This design was run with a modified .lib file in place of the original IHP SG13G2 PDK's. Gate delays, capacitances and power were changed (see the excerpt below), so these are not the results of the original IHP SG13G2. The PDK's .lef, .gds and wire RC files are unchanged.

File: config.mk
export PLATFORM = ihp-sg13g2
export DESIGN_NAME = keypad_scanner_flat
export DESIGN_NICKNAME = d
export VERILOG_FILES = /design/src/rtl/keypad_pkg.sv /design/src/rtl/keypad_scanner_if.sv /design/src/rtl/sync_2ff.sv /design/src/rtl/keypad_scanner.sv /design/src/flat_wrapper.sv
export SDC_FILE = /design/constraint.sdc
export NUM_CORES = 1
export LEC_CHECK = 0
export BUFFER_PORTS_ARGS = -buffer_cell sg13g2_buf_4
export CORE_MARGIN = 22
export CORE_UTILIZATION = 45
export CTS_BUF_LIST = sg13g2_buf_4
export DETAILED_ROUTE_END_ITERATION = 10
export GPL_TIMING_DRIVEN = 0
export LIB_FILES = /design/modified/sg13g2_stdcell_typ_1p20V_25C.lib
export SLEW_MARGIN = 15
export SYNTH_ARGS = -nofsm -noshare
export SYNTH_HDL_FRONTEND = slang
export SYNTH_SLANG_ARGS = --single-unit
File: constraint.sdc
create_clock -name clk -period 2.5 [get_ports clk]
set_clock_uncertainty 0.05 [all_clocks]
set_input_delay 0.125 -clock clk [delete_from_list [all_inputs] [get_ports clk]]
set_output_delay 0.125 -clock clk [all_outputs]
set_load 0.02 [all_outputs]
File: src/rtl/keypad_pkg.sv
// keypad_pkg
// Shared definitions for the 4x4 matrix keypad scanner: FSM state encoding,
// matrix geometry, idle/reset line patterns and two small helpers that work
// on active-low line vectors.
package keypad_pkg;

  localparam int NUM_ROWS = 4;
  localparam int NUM_COLS = 4;
  localparam int CODE_W   = 4;  // {row_idx[1:0], col_idx[1:0]}

  // All columns pulled up: no key seen on the driven row.
  localparam logic [NUM_COLS-1:0] COL_IDLE  = 4'hF;
  // Row 0 driven low first after reset.
  localparam logic [NUM_ROWS-1:0] ROW_RESET = 4'b1110;

  typedef enum logic [1:0] {
    SCAN     = 2'd0,
    DEBOUNCE = 2'd1,
    HELD     = 2'd2,
    RELEASE  = 2'd3
  } kp_state_e;

  // Index of the lowest 0 bit of an active-low vector.
  function automatic logic [1:0] low_index(input logic [3:0] v);
    logic [1:0] idx;
    idx = 2'd0;
    for (int i = 3; i >= 0; i--) begin
      if (!v[i]) idx = 2'(i);
    end
    return idx;
  endfunction

  // True when exactly one line of an active-low vector is asserted.
  function automatic logic one_low(input logic [3:0] v);
    return ($countones(~v) == 1);
  endfunction

endpackage

File: src/rtl/keypad_scanner_if.sv
// keypad_scanner_if
// Bundles the keypad matrix lines and the key-event outputs.
//   col       : keypad columns, active-low, asynchronous to clk
//   row       : row drive, one-hot active-low
//   key_code  : last accepted key {row_idx, col_idx}
//   key_valid : one-cycle strobe on an accepted press
//   key_held  : high from accepted press until debounced release
//   dbg_state : scanner FSM state, for observation only
// Modports: master = scanner side, slave = keypad/consumer side.
interface keypad_scanner_if;
  import keypad_pkg::*;

  logic [NUM_COLS-1:0] col;
  logic [NUM_ROWS-1:0] row;
  logic [CODE_W-1:0]   key_code;
  // Handshake: key_valid is a single-cycle strobe with no ready/back-pressure.
  // The consumer must take the event in the cycle key_valid is high; key_code
  // is already stable in that cycle and stays so until the next accepted press.
  logic                key_valid;
  logic                key_held;
  kp_state_e           dbg_state;

  modport master (
    input  col,
    output row, key_code, key_valid, key_held, dbg_state
  );

  modport slave (
    output col,
    input  row, key_code, key_valid, key_held, dbg_state
  );

endinterface

File: src/rtl/sync_2ff.sv
// sync_2ff
// Two-flop synchroniser for a bus of independent asynchronous lines.
// Flops reset to all ones (idle level of pulled-up active-low inputs).
//   clk, rst_n : clock, asynchronous active-low reset
//   d_i        : asynchronous input
//   q_o        : synchronised output, two clk cycles behind d_i
module sync_2ff #(
  parameter int WIDTH = 1
) (
  input  logic             clk,
  input  logic             rst_n,
  input  logic [WIDTH-1:0] d_i,
  output logic [WIDTH-1:0] q_o
);

  logic [WIDTH-1:0] meta_q;
  logic [WIDTH-1:0] sync_q;

  always_ff @(posedge clk or negedge rst_n) begin
    if (!rst_n) begin
      meta_q <= '1;
      sync_q <= '1;
    end else begin
      meta_q <= d_i;
      sync_q <= meta_q;
    end
  end

  assign q_o = sync_q;

endmodule

File: src/rtl/keypad_scanner.sv
// keypad_scanner
// Scans a 4x4 active-low matrix keypad one row at a time and reports a
// debounced key code with a one-cycle valid strobe and a held level.
//   clk, rst_n : clock, asynchronous active-low reset
//   kp         : keypad_scanner_if.master (col in; row, key_code, key_valid,
//                key_held, dbg_state out)
// Parameters:
//   SCAN_DIV       : clock cycles per row dwell (>= 2)
//   DEBOUNCE_SCANS : consecutive matching samples for press/release (>= 1)
module keypad_scanner
  import keypad_pkg::*;
#(
  parameter int SCAN_DIV       = 50000,
  parameter int DEBOUNCE_SCANS = 4
) (
  input  logic              clk,
  input  logic              rst_n,
  keypad_scanner_if.master  kp
);

  localparam int DIV_W = $clog2(SCAN_DIV);
  localparam int CNT_W = $clog2(DEBOUNCE_SCANS + 1);

  localparam logic [DIV_W-1:0] DIV_LAST   = DIV_W'(SCAN_DIV - 1);
  localparam logic [CNT_W-1:0] CNT_ONE    = CNT_W'(1);
  localparam logic [CNT_W-1:0] CNT_TARGET = CNT_W'(DEBOUNCE_SCANS);

  logic [NUM_COLS-1:0] col_s;

  logic [DIV_W-1:0]    div_q,      div_d;
  kp_state_e           state_q,    state_d;
  logic [NUM_ROWS-1:0] row_q,      row_d;
  logic [1:0]          row_idx_q,  row_idx_d;
  logic [1:0]          col_idx_q,  col_idx_d;
  logic [NUM_COLS-1:0] pat_q,      pat_d;
  logic [CNT_W-1:0]    cnt_q,      cnt_d;
  logic [CODE_W-1:0]   key_code_q, key_code_d;
  logic                key_valid_q, key_valid_d;
  logic                key_held_q,  key_held_d;

  logic                sample_c;
  logic                rotate_c;
  logic [CNT_W-1:0]    cnt_inc_c;

  sync_2ff #(.WIDTH(NUM_COLS)) u_col_sync (
    .clk   (clk),
    .rst_n (rst_n),
    .d_i   (kp.col),
    .q_o   (col_s)
  );

  // Row dwell divider; the last cycle of each dwell is the sample point so
  // the column lines have had the whole dwell to settle.
  always_comb begin
    sample_c = (div_q == DIV_LAST);
    div_d    = sample_c ? '0 : div_q + 1'b1;
  end

  always_comb begin
    state_d     = state_q;
    row_d       = row_q;
    row_idx_d   = row_idx_q;
    col_idx_d   = col_idx_q;
    pat_d       = pat_q;
    cnt_d       = cnt_q;
    key_code_d  = key_code_q;
    key_valid_d = 1'b0;
    key_held_d  = key_held_q;
    rotate_c    = 1'b0;
    cnt_inc_c   = cnt_q + CNT_ONE;

    if (sample_c) begin
      unique case (state_q)
        SCAN: begin
          // Only a single low column is a usable press; idle and
          // multi-key/ghost patterns just move on to the next row.
          if (one_low(col_s)) begin
            row_idx_d = low_index(row_q);
            col_idx_d = low_index(col_s);
            pat_d     = col_s;
            cnt_d     = CNT_ONE;
            if (CNT_ONE == CNT_TARGET) begin
              // Single-sample debounce: accept at the detecting sample.
              state_d     = HELD;
              key_code_d  = {low_index(row_q), low_index(col_s)};
              key_valid_d = 1'b1;
              key_held_d  = 1'b1;
            end else begin
              state_d = DEBOUNCE;
            end
          end else begin
            rotate_c = 1'b1;
          end
        end

        DEBOUNCE: begin
          if (col_s == pat_q) begin
            cnt_d = cnt_inc_c;
            if (cnt_inc_c == CNT_TARGET) begin
              state_d     = HELD;
              key_code_d  = {row_idx_q, col_idx_q};
              key_valid_d = 1'b1;
              key_held_d  = 1'b1;
            end
          end else begin
            state_d  = SCAN;
            rotate_c = 1'b1;
          end
        end

        HELD: begin
          // Row stays frozen here, so keys on other rows are never seen.
          if (col_s == COL_IDLE) begin
            cnt_d = CNT_ONE;
            if (CNT_ONE == CNT_TARGET) begin
              state_d    = SCAN;
              key_held_d = 1'b0;
              rotate_c   = 1'b1;
            end else begin
              state_d = RELEASE;
            end
          end
        end

        RELEASE: begin
          if (col_s == COL_IDLE) begin
            cnt_d = cnt_inc_c;
            if (cnt_inc_c == CNT_TARGET) begin
              state_d    = SCAN;
              key_held_d = 1'b0;
              rotate_c   = 1'b1;
            end
          end else begin
            // Original key back or some other pattern: still held, and no
            // new key_valid is generated.
            state_d = HELD;
          end
        end

        default: begin
          state_d = SCAN;
        end
      endcase
    end

    // 1110 -> 1101 -> 1011 -> 0111 -> 1110
    if (rotate_c) begin
      row_d = {row_q[NUM_ROWS-2:0], row_q[NUM_ROWS-1]};
    end
  end

  always_ff @(posedge clk or negedge rst_n) begin
    if (!rst_n) begin
      div_q       <= '0;
      state_q     <= SCAN;
      row_q       <= ROW_RESET;
      row_idx_q   <= 2'd0;
      col_idx_q   <= 2'd0;
      pat_q       <= COL_IDLE;
      cnt_q       <= '0;
      key_code_q  <= '0;
      key_valid_q <= 1'b0;
      key_held_q  <= 1'b0;
    end else begin
      div_q       <= div_d;
      state_q     <= state_d;
      row_q       <= row_d;
      row_idx_q   <= row_idx_d;
      col_idx_q   <= col_idx_d;
      pat_q       <= pat_d;
      cnt_q       <= cnt_d;
      key_code_q  <= key_code_d;
      key_valid_q <= key_valid_d;
      key_held_q  <= key_held_d;
    end
  end

  assign kp.row       = row_q;
  assign kp.key_code  = key_code_q;
  assign kp.key_valid = key_valid_q;
  assign kp.key_held  = key_held_q;
  assign kp.dbg_state = state_q;

endmodule

File: src/flat_wrapper.sv
// flat-port wrapper written by rule: the top's interface ports become plain ports
module keypad_scanner_flat import keypad_pkg::*;
#(
  parameter int SCAN_DIV       = 50000,
  parameter int DEBOUNCE_SCANS = 4
)
  (clk, rst_n, kp_col, kp_row, kp_key_code, kp_key_valid, kp_key_held, kp_dbg_state);
  keypad_scanner_if kp_i ();
  input  logic clk;
  input  logic rst_n;
  input wire logic [$bits(kp_i.col)-1:0] kp_col;
  output wire logic [$bits(kp_i.row)-1:0] kp_row;
  output wire logic [$bits(kp_i.key_code)-1:0] kp_key_code;
  output wire logic [$bits(kp_i.key_valid)-1:0] kp_key_valid;
  output wire logic [$bits(kp_i.key_held)-1:0] kp_key_held;
  output wire logic [$bits(kp_i.dbg_state)-1:0] kp_dbg_state;
  assign kp_i.col = kp_col;
  assign kp_row = kp_i.row;
  assign kp_key_code = kp_i.key_code;
  assign kp_key_valid = kp_i.key_valid;
  assign kp_key_held = kp_i.key_held;
  assign kp_dbg_state = kp_i.dbg_state;
  keypad_scanner #(.SCAN_DIV(SCAN_DIV), .DEBOUNCE_SCANS(DEBOUNCE_SCANS)) u_core (.clk(clk), .rst_n(rst_n), .kp(kp_i));
endmodule
File: ihp-sg13g2_excerpts/config.mk
# Some lines of ihp-sg13g2/config.mk
# A value set with ?= is a default, which the design's own settings replace.
export DONT_USE_CELLS += \
sg13g2_lgcp_1 \
sg13g2_sighold \
sg13g2_slgcp_1 \
sg13g2_dfrbp_2
export IO_PLACER_V ?= Metal2
export IO_PLACER_H ?= Metal3
export MIN_ROUTING_LAYER    ?= Metal2
export MAX_ROUTING_LAYER    ?= Metal5
File: ihp-sg13g2_excerpts/tech.lef
# Some lines of ihp-sg13g2/lef/sg13g2_tech.lef
LAYER Metal1
  TYPE ROUTING ;
  DIRECTION HORIZONTAL ;
  PITCH 0.42 ;
  WIDTH 0.16 ;
END Metal1
LAYER Metal2
  TYPE ROUTING ;
  DIRECTION VERTICAL ;
  PITCH 0.48 ;
  WIDTH 0.20 ;
END Metal2
LAYER Metal3
  TYPE ROUTING ;
  DIRECTION HORIZONTAL ;
  PITCH 0.42 ;
  WIDTH 0.20 ;
END Metal3
LAYER Metal4
  TYPE ROUTING ;
  DIRECTION VERTICAL ;
  PITCH 0.48 ;
  WIDTH 0.20 ;
END Metal4
LAYER Metal5
  TYPE ROUTING ;
  DIRECTION HORIZONTAL ;
  PITCH 0.42 ;
  WIDTH 0.20 ;
END Metal5
# Some lines of ihp-sg13g2/lef/sg13g2_stdcell.lef
SITE CoreSite
  CLASS CORE ;
  SIZE 0.48 BY 3.78 ;
END CoreSite
File: ihp-sg13g2_excerpts/setRC.tcl
# Some lines of ihp-sg13g2/setRC.tcl
# kohm/um and pF/um, for estimates until the routed wires are extracted.
set_layer_rc -layer Metal2 -resistance 2.53519E-03 -capacitance 1.69121E-04
set_layer_rc -layer Metal3 -resistance 1.54329E-03 -capacitance 1.82832E-04
set_layer_rc -layer Metal4 -resistance 6.31424E-04 -capacitance 1.66454E-04
set_layer_rc -layer Metal5 -resistance 6.84051E-04 -capacitance 8.57431E-05
set_wire_rc -signal -resistance 2.07259E-03 -capacitance 1.73072E-04
set_wire_rc -clock -resistance 2.48603E-03 -capacitance 1.44812E-04
File: ihp-sg13g2_excerpts/modified/cells.lib
/* modified .lib: these are not the original PDK's values */
/* Excerpt of the modified library that the flow read. It holds, for a selection of cell families,
   the type with the most total area after synthesis. Some cells of the worst setup path after
   synthesis are included. Delay tables are given for some arcs of that path, cut to the rows and
   columns near its slews and loads. Where several tables fit an arc's edges, the slowest sets its
   delay; tables that set no delay on this path are left out. Further tables are examples, with
   their first few index points only. Other cells, attributes and tables are omitted. */
/* /design/modified/sg13g2_stdcell_typ_1p20V_25C.lib (modified) */
library (sg13g2_stdcell_typ_1p20V_25C) {
  delay_model : table_lookup;
  capacitive_load_unit (1,pf);
  leakage_power_unit : "1pW";
  time_unit : "1ns";
  voltage_unit : "1V";
  nom_voltage : 1.2;
  power_lut_template (POWER_7x7ds1) {
    variable_1 : input_transition_time;
    variable_2 : total_output_net_capacitance;
  }
  lu_table_template (TIMING_DELAY_7x7ds1) {
    variable_1 : input_net_transition;
    variable_2 : total_output_net_capacitance;
  }
  power_lut_template (passive_POWER_7x1ds1) {
    variable_1 : input_transition_time;
  }
  cell (sg13g2_a21oi_1) {
    area : 9.072;
    cell_leakage_power : 155.689;
    pin (Y) {
      direction : "output";
      function : "!((A1*A2)+B1)";
      max_capacitance : 0.3;
      timing () {
        related_pin : "A1";
        timing_sense : negative_unate;
        timing_type : combinational;
        cell_rise (TIMING_DELAY_7x7ds1) {
          index_1 ("0.0186, 0.0966, 0.174");
          index_2 ("0.001, 0.0234, 0.039");
          values ( \
            "0.0431574, 0.164407, 0.247237", \
            "0.066836, 0.194269, 0.277489", \
            "0.0797977, 0.219376, 0.303655" \
          );
        }
      }
    }
    pin (A1) {
      direction : "input";
      capacitance : 0.00337559;
    }
    pin (A2) {
      direction : "input";
      capacitance : 0.00341543;
    }
    pin (B1) {
      direction : "input";
      capacitance : 0.00322368;
    }
  }
  cell (sg13g2_and4_1) {
    area : 14.5152;
    cell_leakage_power : 116.97;
    pin (X) {
      direction : "output";
      function : "(A*B*C*D)";
      max_capacitance : 0.3;
      timing () {
        related_pin : "C";
        timing_sense : positive_unate;
        timing_type : combinational;
        cell_rise (TIMING_DELAY_7x7ds1) {
          index_1 ("0.0966, 0.174, 0.3294");
          index_2 ("0.001, 0.0234");
          values ( \
            "0.201702, 0.304411", \
            "0.22824, 0.332362", \
            "0.270023, 0.378029" \
          );
        }
      }
    }
    pin (A) {
      direction : "input";
      capacitance : 0.0020143;
    }
    pin (B) {
      direction : "input";
      capacitance : 0.00212142;
    }
    pin (C) {
      direction : "input";
      capacitance : 0.00211751;
    }
    pin (D) {
      direction : "input";
      capacitance : 0.00212428;
    }
  }
  cell (sg13g2_buf_2) {
    area : 9.072;
    cell_leakage_power : 119.82;
    pin (X) {
      direction : "output";
      function : "A";
      max_capacitance : 0.6;
      timing () {
        related_pin : "A";
        timing_sense : positive_unate;
        timing_type : combinational;
        cell_rise (TIMING_DELAY_7x7ds1) {
          index_1 ("0.0186, 0.0966");
          index_2 ("0.001, 0.0468");
          values ( \
            "0.056629, 0.127464", \
            "0.0944435, 0.16637" \
          );
        }
      }
    }
    pin (A) {
      direction : "input";
      capacitance : 0.00293357;
    }
  }
  cell (sg13g2_dfrbpq_1) {
    area : 48.9888;
    cell_leakage_power : 525.831;
    pin (Q) {
      direction : "output";
      function : "IQ";
      max_capacitance : 0.3;
      timing () {
        related_pin : "CLK";
        timing_sense : non_unate;
        timing_type : rising_edge;
        cell_rise (TIMING_DELAY_7x7ds1) {
          index_1 ("0.0186, 0.0966, 0.174");
          index_2 ("0.001, 0.0234");
          values ( \
            "0.203206, 0.288023", \
            "0.252048, 0.337613", \
            "0.285418, 0.370825" \
          );
        }
      }
    }
    pin (CLK) {
      direction : "input";
      capacitance : 0.00232653;
      internal_power () {
        rise_power (passive_POWER_7x1ds1) {
          index_1 ("0.0186, 0.0966");
          values ( \
            "0.0110468, 0.0106605" \
          );
        }
      }
    }
    pin (D) {
      direction : "input";
      capacitance : 0.00119248;
    }
    pin (RESET_B) {
      direction : "input";
      capacitance : 0.00427279;
    }
    ff (IQ,IQN) {
      clear : "RESET_B'";
      clocked_on : "CLK";
      next_state : "D";
    }
  }
  cell (sg13g2_inv_1) {
    area : 5.4432;
    cell_leakage_power : 51.0326;
    pin (Y) {
      direction : "output";
      function : "!(A)";
      max_capacitance : 0.3;
      timing () {
        related_pin : "A";
        timing_sense : negative_unate;
        timing_type : combinational;
        cell_rise (TIMING_DELAY_7x7ds1) {
          index_1 ("0.0186, 0.0966, 0.174");
          index_2 ("0.001, 0.0234, 0.039");
          values ( \
            "0.0287906, 0.118856, 0.179392", \
            "0.0557668, 0.178331, 0.241279", \
            "0.069243, 0.225442, 0.295732" \
          );
        }
      }
    }
    pin (A) {
      direction : "input";
      capacitance : 0.00306817;
    }
  }
  cell (sg13g2_mux2_1) {
    area : 18.144;
    cell_leakage_power : 278.363;
    pin (X) {
      direction : "output";
      function : "(!S*A0)+(S*A1)";
      max_capacitance : 0.3;
      timing () {
        related_pin : "S";
        timing_sense : negative_unate;
        timing_type : combinational;
        when : "(A0 * !A1)";
        cell_rise (TIMING_DELAY_7x7ds1) {
          index_1 ("0.174, 0.3294");
          index_2 ("0.001, 0.0234");
          values ( \
            "0.259447, 0.365506", \
            "0.304421, 0.410579" \
          );
        }
      }
      internal_power () {
        related_pin : "S";
        rise_power (POWER_7x7ds1) {
          index_1 ("0.0186, 0.0966");
          index_2 ("0.001, 0.0234");
          values ( \
            "0.0100752, 0.0104977", \
            "0.00997383, 0.0103749" \
          );
        }
      }
    }
    pin (A0) {
      direction : "input";
      capacitance : 0.00266933;
    }
    pin (A1) {
      direction : "input";
      capacitance : 0.00276923;
    }
    pin (S) {
      direction : "input";
      capacitance : 0.0048483;
    }
  }
  cell (sg13g2_nand3_1) {
    area : 9.072;
    pin (Y) {
      direction : "output";
      function : "!(A*B*C)";
      max_capacitance : 0.3;
      timing () {
        related_pin : "A";
        timing_sense : negative_unate;
        timing_type : combinational;
        cell_fall (TIMING_DELAY_7x7ds1) {
          index_1 ("0.0966, 0.174, 0.3294");
          index_2 ("0.001, 0.0234");
          values ( \
            "0.0721974, 0.225764", \
            "0.0890585, 0.262422", \
            "0.112472, 0.323655" \
          );
        }
      }
    }
    pin (A) {
      direction : "input";
      capacitance : 0.00276458;
    }
    pin (B) {
      direction : "input";
      capacitance : 0.00288911;
    }
    pin (C) {
      direction : "input";
      capacitance : 0.00286;
    }
  }
  cell (sg13g2_nand4_1) {
    area : 10.8864;
    cell_leakage_power : 115.38;
    pin (Y) {
      direction : "output";
      function : "!(A*B*C*D)";
      max_capacitance : 0.3;
      timing () {
        related_pin : "C";
        timing_sense : negative_unate;
        timing_type : combinational;
        cell_fall (TIMING_DELAY_7x7ds1) {
          index_1 ("0.0186, 0.0966, 0.174");
          index_2 ("0.001, 0.0234");
          values ( \
            "0.0823573, 0.267399", \
            "0.109034, 0.298586", \
            "0.127674, 0.325697" \
          );
        }
      }
    }
    pin (A) {
      direction : "input";
      capacitance : 0.00275619;
    }
    pin (B) {
      direction : "input";
      capacitance : 0.00288993;
    }
    pin (C) {
      direction : "input";
      capacitance : 0.00290791;
    }
    pin (D) {
      direction : "input";
      capacitance : 0.00287937;
    }
  }
  cell (sg13g2_nor2_1) {
    area : 7.2576;
    cell_leakage_power : 97.0205;
    pin (Y) {
      direction : "output";
      function : "!(A+B)";
      max_capacitance : 0.3;
      internal_power () {
        related_pin : "B";
        rise_power (POWER_7x7ds1) {
          index_1 ("0.0186, 0.0966, 0.174");
          index_2 ("0.001, 0.0234, 0.039");
          values ( \
            "0.0027482, 0.00326222, 0.00326531", \
            "0.00264557, 0.00295059, 0.00299429", \
            "0.00283515, 0.00292338, 0.0029468" \
          );
        }
      }
    }
    pin (A) {
      direction : "input";
      capacitance : 0.00343597;
    }
    pin (B) {
      direction : "input";
      capacitance : 0.00329854;
    }
  }
  cell (sg13g2_nor2_2) {
    area : 10.8864;
    pin (Y) {
      direction : "output";
      function : "!(A+B)";
      max_capacitance : 0.3;
      timing () {
        related_pin : "A";
        timing_sense : negative_unate;
        timing_type : combinational;
        cell_rise (TIMING_DELAY_7x7ds1) {
          index_1 ("0.174, 0.3294, 0.6408");
          index_2 ("0.0234, 0.039");
          values ( \
            "0.252346, 0.329033", \
            "0.311618, 0.399821", \
            "0.398235, 0.510451" \
          );
        }
      }
    }
    pin (A) {
      direction : "input";
      capacitance : 0.00655775;
    }
    pin (B) {
      direction : "input";
      capacitance : 0.00633288;
    }
  }
  cell (sg13g2_o21ai_1) {
    area : 9.072;
    cell_leakage_power : 110.177;
    pin (Y) {
      direction : "output";
      function : "!((A1+A2)*B1)";
      max_capacitance : 0.3;
      timing () {
        related_pin : "A1";
        timing_sense : negative_unate;
        timing_type : combinational;
        cell_rise (TIMING_DELAY_7x7ds1) {
          index_1 ("0.0186, 0.0966, 0.174");
          index_2 ("0.001, 0.0234, 0.039");
          values ( \
            "0.0949149, 0.31755, 0.469997", \
            "0.135395, 0.363565, 0.516414", \
            "0.161715, 0.402946, 0.556355" \
          );
        }
      }
    }
    pin (A1) {
      direction : "input";
      capacitance : 0.00323669;
    }
    pin (A2) {
      direction : "input";
      capacitance : 0.00320698;
    }
    pin (B1) {
      direction : "input";
      capacitance : 0.00308124;
    }
  }
  cell (sg13g2_or2_1) {
    area : 9.072;
    cell_leakage_power : 103.406;
    pin (X) {
      direction : "output";
      function : "(A+B)";
      max_capacitance : 0.3;
      timing () {
        related_pin : "A";
        timing_sense : positive_unate;
        timing_type : combinational;
        cell_rise (TIMING_DELAY_7x7ds1) {
          index_1 ("0.0186, 0.0966");
          index_2 ("0.001, 0.0234, 0.039");
          values ( \
            "0.0873684, 0.189629, 0.25695", \
            "0.144972, 0.248043, 0.315447" \
          );
        }
      }
    }
    pin (A) {
      direction : "input";
      capacitance : 0.00281437;
    }
    pin (B) {
      direction : "input";
      capacitance : 0.00261872;
    }
  }
  cell (sg13g2_xnor2_1) {
    area : 14.5152;
    cell_leakage_power : 153.866;
    pin (Y) {
      direction : "output";
      function : "!(A^B)";
      max_capacitance : 0.3;
      timing () {
        related_pin : "A";
        timing_sense : non_unate;
        timing_type : combinational;
        cell_rise (TIMING_DELAY_7x7ds1) {
          index_1 ("0.0186, 0.0966, 0.174");
          index_2 ("0.001, 0.0234");
          values ( \
            "0.069083, 0.236747", \
            "0.104061, 0.2776", \
            "0.12579, 0.312886" \
          );
        }
      }
    }
    pin (A) {
      direction : "input";
      capacitance : 0.00460987;
    }
    pin (B) {
      direction : "input";
      capacitance : 0.00417241;
    }
  }
}
Results with the modified .lib:
Cells and area after synthesis, for the excerpt's cell types
{"cell_type": "dfrbpq_1", "count": 47, "area_um2": 2302.5}
{"cell_type": "mux2_1", "count": 17, "area_um2": 308.4}
{"cell_type": "nor2_1", "count": 29, "area_um2": 210.5}
{"cell_type": "xnor2_1", "count": 14, "area_um2": 203.2}
{"cell_type": "inv_1", "count": 16, "area_um2": 87.1}
{"cell_type": "nand4_1", "count": 7, "area_um2": 76.2}
{"cell_type": "a21oi_1", "count": 7, "area_um2": 63.5}
{"cell_type": "nand3_1", "count": 6, "area_um2": 54.4}
{"cell_type": "and4_1", "count": 3, "area_um2": 43.5}
{"cell_type": "o21ai_1", "count": 3, "area_um2": 27.2}
{"cell_type": "or2_1", "count": 3, "area_um2": 27.2}
{"cell_type": "buf_2", "count": 2, "area_um2": 18.1}
{"cell_type": "nor2_2", "count": 1, "area_um2": 10.9}
{"cell_type": "other types (13)", "count": 45, "area_um2": 475.3}
{"cell_type": "all cells", "count": 200, "area_um2": 3908.1}

Worst setup path after synthesis, arc by arc
Ideal clock, no wire load.
{"block": "synth_launch", "path_type": "reg-to-reg", "launch_clock_arrival_ns": 0.0000}
{"cell_type": "dfrbpq_1", "pins": "CLK to Q", "edge_in_out": "rise to rise", "in_slew_ns": 0.0000, "load_pF": 0.0189, "arc_delay_ns": 0.2590}
{"cell_type": "and4_1", "pins": "C to X", "edge_in_out": "rise to rise", "in_slew_ns": 0.1114, "load_pF": 0.0030, "arc_delay_ns": 0.2159}
{"cell_type": "buf_2", "pins": "A to X", "edge_in_out": "rise to rise", "in_slew_ns": 0.0485, "load_pF": 0.0162, "arc_delay_ns": 0.0947}
{"cell_type": "nand4_1", "pins": "C to Y", "edge_in_out": "rise to fall", "in_slew_ns": 0.0459, "load_pF": 0.0162, "arc_delay_ns": 0.2187}
{"cell_type": "nor2_2", "pins": "A to Y", "edge_in_out": "fall to rise", "in_slew_ns": 0.2206, "load_pF": 0.0282, "arc_delay_ns": 0.2947}
{"cell_type": "nand3_1", "pins": "A to Y", "edge_in_out": "rise to fall", "in_slew_ns": 0.2552, "load_pF": 0.0192, "arc_delay_ns": 0.2583}
{"cell_type": "mux2_1", "pins": "S to X", "edge_in_out": "fall to rise", "in_slew_ns": 0.2196, "load_pF": 0.0012, "arc_delay_ns": 0.2735}
{"block": "synth_capture", "arrival_time_ns": 1.6148, "required_ns": 2.2885, "path_slack_ns": 0.6737}

Results with the modified .lib:
==> out/results.ini <==
[global_routing]
overflow = 0
grt_pass1_vias = 1564
grt_pass1_wl_um = 9072
antenna_found_initial = 0
grt_use_total = 0.04368
grt_start_max_net_pins = 9

[routing]
wl_um = 5591
via_per_inst = 6.012
detail-route-antenna-nets = 0
drt-initial-drc-count = 31
vias = 1473
wl_per_cell_um = 22.82
dr.pass1.iters = 4
drc = 0

[synth]
ys.warnings.count = 1
syn_inst = 200
ys_seq_area_frac = 0.5892
synth_area_um2 = 3908
ys.flop_type = dfrbpq_1
syn_nets = 206
avgSynthCellArea_um2 = 19.54
ys_types = 26
ys_ff_latch = 47

[worst_setup_path]
reg2reg_slack_ns = 0.38
critPathMaxFanout = 8
startpoint = u_core.div_q[0]$_DFF_PN0_
cp.required_ns = 2.53
path_class = flop to flop
start_kind = flop
r2r_start = u_core.div_q[0]$_DFF_PN0_
rr_worst_depth = 7
crit_end = u_core.kp.key_code[2]$_DFFE_PN0P_
r2r-end = u_core.kp.key_code[2]$_DFFE_PN0P_
cp-end-kind = flop
cp_data_arrival_time_ns = 2.15

[cells_and_area]
postLayoutCellArea_um2 = 4458
n_antenna_cell = 0
final_common_cell = dfrbpq_1
nets = 252
layout_common_cells = dfrbpq_1 (47), nor2_1 (29), buf_4 (26)
fillCellCount = 466
drive_gt1_frac = 0.1184
area_delta_synth_final_pct = 14.07
stdcell_count = 245

[power]
power.density_nw_per_um2 = 310.5
p_leak_nw = 218.3
ir_drop_v = 0.002791

[floorplan]
fp.dieH_um = 137.2
initial_utilization = 0.4650
coreArea_um2 = 8404
dieArea_um2 = 18820
taps = 0
io_pins = 18
dieWidth_um = 137.2
rows = 24

[clock_network]
clkTransAtPathRegs_ns = 0.04
cts_buffers = 9
insertion_delay_ns = 0.23
cts.htree.levels = 3
cts_root_buf = buf_4
cts_resized = 0
cts_tree = built
cts.sinks = 47
cts_buffer_depth = 2

[sta]
post-route-min-period_ns = 2.121
fmax_ghz = 0.4715
grt_setup_unrepaired = false
slew_violations = 0
worst_slew_pin_slew_ns = 0.5427
post-route-period-util = 0.8483
drv_fanout = 0
setup_ws_ns = 0.3792
setup_viol = 0
finalHoldViolCount = 0
fin_setup_tns_ns = 0
fin_hold_ws_ns = 0.2042
timing.slew.headroom = 0.7836

[placed_design]
io_buffers = 17
dp_hpwl_um = 4151
place_congestion = 0.4820
dp_cells = 231
dp_slack_ns = 0.3755
place_area_um2 = 4257

[hold_path]
hold_path_class = flop to flop

[flow_run]
drv_cap = 0

[status]
outcome = finished, final reports clean

final cells by class:
type | instances | area (µm²) | area share
plain buffers | 3 | 25.40 | 0.005698
clock buffers | 9 | 130.6 | 0.02930
clock inverters | 1 | 5.443 | 0.001221
inverters | 16 | 87.09 | 0.01954
multi-input cells | 134 | 1493 | 0.3350
flip-flops and latches | 47 | 2302 | 0.5165
repair buffers | 35 | 413.7 | 0.09280
worst max-delay path, stage by stage, from the launching register on:
cell and delay (ns):
dfrbpq_1 0.31, and4_1 0.24, buf_2 0.11, nand4_1 0.27
nor2_2 0.17, buf_1 0.23, nand3_1 0.29, mux2_1 0.29
per-layer routing:
metal   up-vias  global-route usage  routed length, µm  part of all wire
Metal3       12             0.07245               2584              0.46
Metal2      648              0.1063               2959              0.53
Metal1      813                   -                  -                 -
Metal5        -                   0                  0                 0
Metal4        0                   0                 47            0.0084
Yosys cell counts (all sizes together) (4+ instances only):
library cell  instances  share of area
nor3                  4         0.0093
dfrbpq               47           0.59
xnor2                14          0.052
nand4                 7          0.019
xor2                  7          0.026
nand2                10          0.019
nor2                 30          0.057
a21oi                 7          0.016
inv                  16          0.022
nand3                 6          0.014
mux2                 17          0.079
report_power, final:
| group | internal, mW | switching (mW) | total [mW] |
|---|---|---|---|
| logic | 0.0226 | 0.0200 | 0.0427 |
| clock network | 0.185 | 0.145 | 0.330 |
| registers | 1.01 | 0.00223 | 1.01 |
| total | 1.22 | 0.167 | 1.38 |
metrics by stage:
stage                     total power, mW  utilization
final                               1.384       0.5304
after global routing                1.425       0.5304
after CTS                           1.397       0.5304
after detailed placement            1.062       0.5065
after global placement              1.055       0.4944
after floorplan                     1.040            -
worst min path at each step:
stage	slack, ns	end	from	cells past startpoint
after floorplan	0.14	u_core.u_col_sync.meta_q[0]$_DFF_PN1_	kp_col[0]	1
after global placement	0.19	u_core.u_col_sync.q_o[3]$_DFF_PN1_	u_core.u_col_sync.meta_q[3]$_DFF_PN1_	0
after detailed placement	0.19	u_core.u_col_sync.q_o[2]$_DFF_PN1_	u_core.u_col_sync.meta_q[2]$_DFF_PN1_	0
after CTS	0.21	u_core.u_col_sync.q_o[2]$_DFF_PN1_	u_core.u_col_sync.meta_q[2]$_DFF_PN1_	0
after global routing	0.21	u_core.u_col_sync.q_o[2]$_DFF_PN1_	u_core.u_col_sync.meta_q[2]$_DFF_PN1_	0
final	0.20	u_core.u_col_sync.q_o[2]$_DFF_PN1_	u_core.u_col_sync.meta_q[2]$_DFF_PN1_	0
state kept, by name, summed over array words and instances, names as in the netlist:
register / cells
u_core.pat_q: 4
u_core.kp.row: 4
u_core.div_q: 16
u_core.cnt_q: 3
u_core.kp.key_code: 4
u_core.u_col_sync.q_o: 4
u_core.kp.dbg_state: 2
u_core.kp.key_valid: 1
u_core.col_idx_q: 2
u_core.u_col_sync.meta_q: 4
u_core.row_idx_q: 2
u_core.kp.key_held: 1
what timing repair did:
action	CTS	global route
hold buffers	4	0
setup buffers	0	0
endpoints found under the hold margin	4	0
cell families (layout without fill, tap and decap cells):
logic type | count (synthesis) | in the layout | synth area share
AND/OR/NAND/NOR | 77 | 77 | 0.1727
multiplexers | 17 | 17 | 0.07893
XOR/XNOR | 21 | 21 | 0.07800
buffers and inverters | 19 | 64 | 0.02878
AO/OA/AOI/OAI | 19 | 19 | 0.05243
flip-flops | 47 | 47 | 0.5892
Power figures use the tool's default switching activity.
